### src/rtl/instruction_fetch_stage_pkg.sv
// Shared constants and types for the instruction fetch stage.
package instruction_fetch_stage_pkg;

  localparam logic [31:0] NOP_INSTR_DEFAULT = 32'h0000_0013;
  localparam logic [31:0] RESET_PC_DEFAULT  = 32'h0000_0000;
  localparam logic [31:0] ECALL_INSTR       = 32'h0000_0073;
  localparam logic [31:0] EBREAK_INSTR      = 32'h0010_0073;

  typedef enum logic {
    RUN    = 1'b0,
    HALTED = 1'b1
  } fetch_state_e;

  function automatic logic is_halt_instr(input logic [31:0] instr);
    return (instr == ECALL_INSTR) || (instr == EBREAK_INSTR);
  endfunction

endpackage

### src/rtl/instruction_fetch_stage_if_id_reg.sv
// IF/ID pipeline register. Reset and flush both produce a bubble; flush beats load.
module if_id_reg
  import instruction_fetch_stage_pkg::*;
#(
  parameter logic [31:0] NOP_INSTR = NOP_INSTR_DEFAULT
) (
  input  logic        clk,
  input  logic        rst,
  input  logic        load_i,
  input  logic        flush_i,
  input  logic [31:0] pc_i,
  input  logic [31:0] pc_plus4_i,
  input  logic [31:0] instr_i,
  output logic [31:0] pc_o,
  output logic [31:0] pc_plus4_o,
  output logic [31:0] instr_o,
  output logic        valid_o
);

  logic [31:0] pc_q, pc_d;
  logic [31:0] pc_plus4_q, pc_plus4_d;
  logic [31:0] instr_q, instr_d;
  logic        valid_q, valid_d;

  always_comb begin
    pc_d       = pc_q;
    pc_plus4_d = pc_plus4_q;
    instr_d    = instr_q;
    valid_d    = valid_q;
    if (flush_i) begin
      pc_d       = 32'd0;
      pc_plus4_d = 32'd0;
      instr_d    = NOP_INSTR;
      valid_d    = 1'b0;
    end else if (load_i) begin
      pc_d       = pc_i;
      pc_plus4_d = pc_plus4_i;
      instr_d    = instr_i;
      valid_d    = 1'b1;
    end
  end

  always_ff @(posedge clk) begin
    if (rst) begin
      pc_q       <= 32'd0;
      pc_plus4_q <= 32'd0;
      instr_q    <= NOP_INSTR;
      valid_q    <= 1'b0;
    end else begin
      pc_q       <= pc_d;
      pc_plus4_q <= pc_plus4_d;
      instr_q    <= instr_d;
      valid_q    <= valid_d;
    end
  end

  assign pc_o       = pc_q;
  assign pc_plus4_o = pc_plus4_q;
  assign instr_o    = instr_q;
  assign valid_o    = valid_q;

endmodule

### src/rtl/instruction_fetch_stage.sv
// Instruction fetch: PC register, RUN/HALTED FSM, fetch counter and misalign flag.
module instruction_fetch_stage
  import instruction_fetch_stage_pkg::*;
#(
  parameter logic [31:0] RESET_PC  = RESET_PC_DEFAULT,
  parameter logic [31:0] NOP_INSTR = NOP_INSTR_DEFAULT
) (
  input  logic        clk,
  input  logic        rst,
  input  logic        stall,
  input  logic        redirect_valid,
  input  logic [31:0] redirect_target,
  output logic [29:0] imem_addr,
  input  logic [31:0] imem_data,
  output logic [31:0] ifid_pc,
  output logic [31:0] ifid_pc_plus4,
  output logic [31:0] ifid_instr,
  output logic        ifid_valid,
  output logic        halted,
  output logic        misalign_fault,
  output logic [31:0] fetch_count
);

  fetch_state_e state_q, state_d;
  logic [31:0]  pc_q, pc_d;
  logic [31:0]  count_q, count_d;
  logic         fault_q, fault_d;
  logic [31:0]  pc_plus4;
  logic         fire;
  logic         flush;

  assign pc_plus4 = pc_q + 32'd4;

  always_comb begin
    state_d = state_q;
    pc_d    = pc_q;
    count_d = count_q;
    fault_d = fault_q;
    fire    = 1'b0;
    flush   = 1'b0;
    if (redirect_valid) begin
      // Redirect wins over stall and over HALTED.
      pc_d    = {redirect_target[31:2], 2'b00};
      state_d = RUN;
      flush   = 1'b1;
      if (redirect_target[1:0] != 2'b00) begin
        fault_d = 1'b1;
      end
    end else begin
      case (state_q)
        RUN: begin
          if (!stall) begin
            fire    = 1'b1;
            pc_d    = pc_plus4;
            count_d = count_q + 32'd1;
            if (is_halt_instr(imem_data)) begin
              state_d = HALTED;
            end
          end
        end
        HALTED: begin
          flush = 1'b1;
        end
        default: begin
          state_d = RUN;
        end
      endcase
    end
  end

  always_ff @(posedge clk) begin
    if (rst) begin
      state_q <= RUN;
      pc_q    <= RESET_PC;
      count_q <= 32'd0;
      fault_q <= 1'b0;
    end else begin
      state_q <= state_d;
      pc_q    <= pc_d;
      count_q <= count_d;
      fault_q <= fault_d;
    end
  end

  if_id_reg #(
    .NOP_INSTR (NOP_INSTR)
  ) u_if_id_reg (
    .clk        (clk),
    .rst        (rst),
    .load_i     (fire),
    .flush_i    (flush),
    .pc_i       (pc_q),
    .pc_plus4_i (pc_plus4),
    .instr_i    (imem_data),
    .pc_o       (ifid_pc),
    .pc_plus4_o (ifid_pc_plus4),
    .instr_o    (ifid_instr),
    .valid_o    (ifid_valid)
  );

  assign imem_addr      = pc_q[31:2];
  assign halted         = (state_q == HALTED);
  assign misalign_fault = fault_q;
  assign fetch_count    = count_q;

endmodule

### config.mk
export PLATFORM = asap7
export DESIGN_NAME = instruction_fetch_stage
export DESIGN_NICKNAME = d
export VERILOG_FILES = /design/src/rtl/instruction_fetch_stage_pkg.sv /design/src/rtl/instruction_fetch_stage_if_id_reg.sv /design/src/rtl/instruction_fetch_stage.sv
export SDC_FILE = /design/constraint.sdc
export NUM_CORES = 1
export LEC_CHECK = 0
export BUFFER_PORTS_ARGS = -buffer_cell BUFx4_ASAP7_75t_R
export CORE_MARGIN = 1
export CORE_UTILIZATION = 49
export CORNER = WC
export DETAILED_ROUTE_END_ITERATION = 8
export GPL_ROUTABILITY_DRIVEN = 0
export GPL_TIMING_DRIVEN = 0
export HOLD_SLACK_MARGIN = 12.0
export PLACE_DENSITY = 0.75
export SKIP_LAST_GASP = 1
export SLEW_MARGIN = 20
export SYNTH_ARGS = -nofsm -noshare
export SYNTH_HDL_FRONTEND = slang
export SYNTH_SLANG_ARGS = --single-unit
### constraint.sdc
# times in ps, capacitances in fF
create_clock -name clk -period 640 [get_ports clk]
set_clock_uncertainty 15 [all_clocks]
set_input_delay 32 -clock clk [delete_from_list [all_inputs] [get_ports clk]]
set_output_delay 32 -clock clk [all_outputs]
set_load 3 [all_outputs]
==> impl_metrics.yaml, run 1 <==
status:
  status: "finished clean"
synthesis:
  ys.warnings.count: 1
  syn_area_um2: 114
  synth_top_area_share_pct: 40.3
  synthTopCellsByCount: "167 x INVx1, 157 x DFFHQNx1, 124 x BUFx2"
  synth_cells: 941
  ys_seq_elements: 157
  yosys-top-cells-area: "DFFHQNx1 40%, BUFx2 8.0%, OA211x2 7.5%"
  synth.distinct_cells: 31
  avgSynthCellArea_um2: 0.121
  synthArstFlopShare_pct: 0
  yosys.area.top_type: "DFFHQNx1"
  synth_most_common_cell: "INVx1"
  synthFlopType: "DFFHQNx1"
  ys_seq_area_share_pct: 40.3
route:
  dr_wl_m3_um: 1510
  wl_m2_um: 1090
  drt_pre_antenna_iters: 4
  drc: 0
  wire_per_inst_um: 2.08
  wl_m4_um: 304
  ant_nets: 0
  vias: 9726
  routed_wl_um: 3010
  drt_iter0_markers: 165
  routed_via_density: 6.74
pwr:
  power.leakage_uw: 2.41
  vdd_drop_max_mv: 2.09
  powerDensity_nw_per_um2: 3550
sta:
  tightestPinTransition_ps: 128
  whs_ps: 14.2
  setup_viol: 0
  fin_crit_ps: 517
  fin_crit_sh_pct: 80.8
  final_max_slew_viol_count: 0
  slew_headroom_pct: 60.1
  finalHoldViolCount: 0
  fin_ws_ps: 123
  fin_setup_tns_ps: 0
  fmax_mhz: 1930
  rsz0062_at_grt: "false"
final_layout:
  nets: 1388
  area_delta_synth_final_pct: 36.8
  fill_cells: 1247
  insertedDiodeCount: 0
  instances_no_fill: 1444
  fin_util_pct: 67.7
  ff_latch_area_um2: 45.8
  multi_input_area_um2: 50.7
  drive_gt1_share_pct: 54.1
place:
  place_ws_ps: 116
  hpwl_um: 2220
  port_buffers: 224
  dp.cells: 1280
critical_path:
  criticalPathCategory: "flip-flop to flip-flop"
  regToRegSetupSlack_ps: 123
  timing.rr.start: "fetch_count[0]$_SDFFE_PP0P_"
  critPathCapture: "fetch_count[27]$_SDFFE_PP0P_"
  r2r-end: "fetch_count[27]$_SDFFE_PP0P_"
  start_kind: "flip-flop"
  crit_path_start: "fetch_count[0]$_SDFFE_PP0P_"
  crit_required_ps: 731
  cp-end-kind: "flip-flop"
  worstPathArrival_ps: 608
  crit_fanout: 10
  worst_r2r_path_depth: 8
cts:
  cts_setup_buffers: 0
  cts_root_buf: "BUFx4"
  cts_tree: "built"
  cts_hold_buf: 132
  cts-buffers-inserted: 17
  path_clk_slew_ps: 24
  h-tree-depth: 4
  cts_resized: 0
  cts.sinks: 157
  cts_max_path_buffers: 2
  clock_latency_ps: 126
floorplanning:
  pin_count: 229
  start_util_pct: 49.5
  die-area_um2: 297
  die_w_um: 17.2
  dieHeight_um: 17.2
  rows: 56
  core_um2: 229
worst_hold_path:
  hold_class: "primary input to flip-flop"
global_routing:
  grtUsageTotal_pct: 12.1
  grt_overflow: 0
  grt_max_degree: 17
  grt_pass1_vias: 9069
  grt_pass1_wl_um: 4600
flow_run:
  maxCapViolations: 0
## layout by cell type (no fill, tap or decap), drive strengths merged, types with 2 or more instances in the layout
cell type	count
AO22	19
OAI21	22
NOR2	10
OR4	29
AOI22	4
BUF	509
NAND2	70
AND3	28
AO32	5
AOI211	5
AOI21	6
DFFHQN	157
XNOR2	18
OR5	10
AO221	2
INV	176
OA21	43
AO21	16
OA211	73
OR2	33
TIELO	4
OR3	45
AND2	33
NOR3	5
OAI22	6
## state kept, by name, indices dropped and copies added, names as in the netlist
register and flops:
u_if_id_reg.valid_o 1, misalign_fault 1, u_if_id_reg.pc_o 30, u_if_id_reg.pc_plus4_o 30, halted 1, u_if_id_reg.instr_o 32
fetch_count 32, pc_q 30
## per-layer routing
metal / vias to the layer above / part of all wire (%) / track usage [%]
M1: 3787 / - / -
M2: 5126 / 36 / 26.3
M3: 665 / 50 / 25.5
M4: 148 / 10 / 3.99
M5: 0 / 3.3 / 3.18
M6: 0 / 0 / 0
M7: - / 0 / 0
## stage by stage
| stage | power [uW] | area (um^2) |
|---|---|---|
| after detailed placement | 323 | 140 |
| after global routing | 564 | 155 |
| after floorplan | 294 | 114 |
| after global placement | 323 | 140 |
| final | 552 | 155 |
| after CTS | 552 | 155 |
## cells by family (layout without fill, tap and decap cells)
kind of cell | count (synthesis) | after routing | synth area share, %
simple gates | 264 | 264 | 21.3
xor+xnor | 18 | 18 | 2.54
buf+inv | 298 | 686 | 15.0
compound gates | 203 | 203 | 20.8
flops | 157 | 157 | 40.3
other cells | 1 | 4 | 0.0385
## layout make-up
class	instances	area share (%)
tap	112	2.10
tie	4	0.113
buffer	130	6.23
clock buffer	22	3.11
multi-input combinational	485	32.6
clock inverter	9	0.675
sequential	157	29.5
timing repair buffer	357	20.9
inverter	168	4.74
## worst min-delay path by stage
| stage | cells past startpoint | endpoint | slack, ps | start |
|---|---|---|---|---|
| after CTS | 5 | pc_q[3]$_SDFFE_PP0P_ | 12 | redirect_target[3] |
| after floorplan | 2 | pc_q[26]$_SDFFE_PP0P_ | 25 | redirect_target[26] |
| after global routing | 6 | pc_q[18]$_SDFFE_PP0P_ | 13 | redirect_target[18] |
| final | 6 | pc_q[18]$_SDFFE_PP0P_ | 14 | redirect_target[18] |
| after global placement | 1 | u_if_id_reg.pc_plus4_o[31]$_SDFFE_PP0P_ | 62 | u_if_id_reg.pc_plus4_o[31]$_SDFFE_PP0P_ |
| after detailed placement | 1 | u_if_id_reg.pc_plus4_o[20]$_SDFFE_PP0P_ | 63 | u_if_id_reg.pc_plus4_o[20]$_SDFFE_PP0P_ |
## power by group
part,switching (uW),internal [uW]
Sequential,5.22,237
Clock,93.6,132
Combinational,37.8,44.4
Total,137,413
## worst max-delay path, stage by stage (launching register included)
cell      delay, ps
DFFHQNx1         98
OR3x1            60
OR4x1            61
BUFx2            49
OR5x1            73
BUFx2            50
OAI21x1          23
OA211x2          41
BUFx2            26
Note: power is estimated with default switching activity, not from simulation.
==> run 2, diff against run 1 <==
==> constraint.sdc (replaced) <==
# times in ps, capacitances in fF
create_clock -name clk -period 540 [get_ports clk]
set_clock_uncertainty 15 [all_clocks]
set_input_delay 27 -clock clk [delete_from_list [all_inputs] [get_ports clk]]
set_output_delay 27 -clock clk [all_outputs]
set_load 3 [all_outputs]
==> run 2 against run 1 <==
Net effect: flip-flop and latch count stayed put; cell count is 0.28% higher; global-route usage hardly changed; via count hardly changed; cell area is 0.19% higher; setup slack worse by 99 ps; sequential share of layout area is 0.055 points lower; clock power is 19% higher; critical path depth stayed put; register-to-register slack worse by 99 ps; core utilization is 0.13 points higher; count of clock-buffer cells in the layout stayed put; critical path type unchanged.
==> impl_metrics.yaml, run 2 (synthesis results as in run 1) <==
worst_hold_path:
  min_path_cells: 5
  hold_end: "pc_q[30]$_SDFFE_PP0P_"
  hold_class: "primary input to flip-flop"
  hp-start: "redirect_target[30]"
final_layout:
  insertedDiodeCount: 0
  final_cell_mix: "263 x BUFx2, 225 x BUFx4, 167 x INVx1, 157 x DFFHQNx1, 73 x OA211x2"
  nets: 1392
  final_common_cell: "BUFx2"
  instances_no_fill: 1448
  drive_gt1_share_pct: 54.3
  stdcell_area_um2: 156
  area_delta_synth_final_pct: 37.1
cts:
  clock_latency_ps: 126
  cts_tree: "built"
  cts_root_buf: "BUFx4"
  cts_resized: 0
  cts-buffers-inserted: 17
  h-tree-depth: 4
  cts.sinks: 157
  path_clk_slew_ps: 24
  cts_max_path_buffers: 2
critical_path:
  start_kind: "flip-flop"
  worst_r2r_path_depth: 8
  worstPathArrival_ps: 608
  cp_cell_sequence: "OR3x1 -> OR4x1 -> BUFx2 -> OR5x1 -> BUFx2 -> OAI21x1 -> OA211x2 -> BUFx2"
  crit_fanout: 10
  cp-end-kind: "flip-flop"
  regToRegSetupSlack_ps: 23
  crit_path_start: "fetch_count[0]$_SDFFE_PP0P_"
  crit_top_cell: "BUFx2"
  r2r-end: "fetch_count[27]$_SDFFE_PP0P_"
  slowest_delay_ps: 98
  crit_required_ps: 631
  cpMaxStageDelayCell: "DFFHQNx1"
  timing.rr.start: "fetch_count[0]$_SDFFE_PP0P_"
  criticalPathCategory: "flip-flop to flip-flop"
sta:
  final_max_slew_viol_count: 0
  fin_crit_sh_pct: 95.7
  rsz0062_at_grt: "false"
  fin_ws_ps: 23.4
  fin_setup_tns_ps: 0
  whs_ps: 17.9
  fmax_mhz: 1940
  fin_crit_ps: 517
  tightestPinTransition_ps: 126
  slew_headroom_pct: 60.5
  setup_viol: 0
  finalHoldViolCount: 0
pwr:
  vdd_drop_max_mv: 2.47
  power.leakage_uw: 2.41
  powerDensity_nw_per_um2: 4200
route:
  vias: 9731
  routed_via_density: 6.72
  routed_wl_um: 3010
  drt_pre_antenna_iters: 4
  ant_nets: 0
  drt_iter0_markers: 176
  drc: 0
  wire_per_inst_um: 2.08
flow_run:
  maxCapViolations: 0
global_routing:
  grt_overflow: 0
  grt_pass1_vias: 9096
  grt_pass1_wl_um: 4600
  grt_max_degree: 17
  grtUsageTotal_pct: 12.1
floorplanning:
  rows: 56
  pin_count: 229
  start_util_pct: 49.5
  die_w_um: 17.2
  core_um2: 229
  die-area_um2: 297
  dieHeight_um: 17.2
place:
  place_ws_ps: 20.9
  dp.cells: 1280
  place_area_um2: 140
  hpwl_um: 2220
  port_buffers: 224
status:
  status: "finished clean"
run 2: power by group:
part / switching, uW / total [uW] / internal, uW
clock: 111 / 267 / 156
sequential: 6.21 / 287 / 281
combinational: 44.9 / 99.7 / 52.9
run 2: repair_timing:
item,4_1_cts,5_1_grt
hold buffers,134,3
endpoints found under the setup margin,0,0
endpoints found under the hold margin,76,2
setup buffers,0,0
run 2: routing by layer:
metal  share of wire, %  GRT usage [%]  vias up  routed length (um)
M1                    -              -     3795                   -
M2                   36           26.2     5124                1090
M3                   51           25.7      665                1520
M4                  9.9           3.97      147                 299
M5                  3.1           3.07        0                  94
M6                    0              0        0                   0
M7                    0              0        -                   0
run 2: through the flow:
stage	utilization (%)	total power (uW)
final	67.9	654
after floorplan	-	349
after global placement	60.9	382
after global routing	67.9	668
after detailed placement	60.9	382
after CTS	67.8	654
run 2: worst max-delay path by stage:
stage,depth (start not counted),to,slack (ps)
after global routing,8,fetch_count[27]$_SDFFE_PP0P_,10
after detailed placement,8,pc_q[24]$_SDFFE_PP0P_,21
after global placement,8,u_if_id_reg.pc_plus4_o[24]$_SDFFE_PP0P_,26
after CTS,8,fetch_count[27]$_SDFFE_PP0P_,22
after floorplan,8,fetch_count[27]$_SDFFE_PP0P_,52
final,8,fetch_count[27]$_SDFFE_PP0P_,23
run 2: final cells by class:
| class | count | area (um^2) |
|---|---|---|
| fillers | 1247 | 73.7 |
| flip-flops and latches | 157 | 45.8 |
| well taps | 112 | 3.27 |
| repair buffers | 361 | 32.8 |
| multi-input cells | 485 | 50.7 |
| tie cells | 4 | 0.175 |
| clock inverters | 9 | 1.05 |
| clock buffers | 22 | 4.83 |
| plain buffers | 130 | 9.68 |
| inverters | 168 | 7.36 |
run 2: worst max-delay path, delay by kind of cell (launching register included):
family                 cells  cell delay (ps)
AO/OA/AOI/OAI              2               65
buffers and inverters      3              125
flip-flops                 1               98
AND/OR/NAND/NOR            3              193
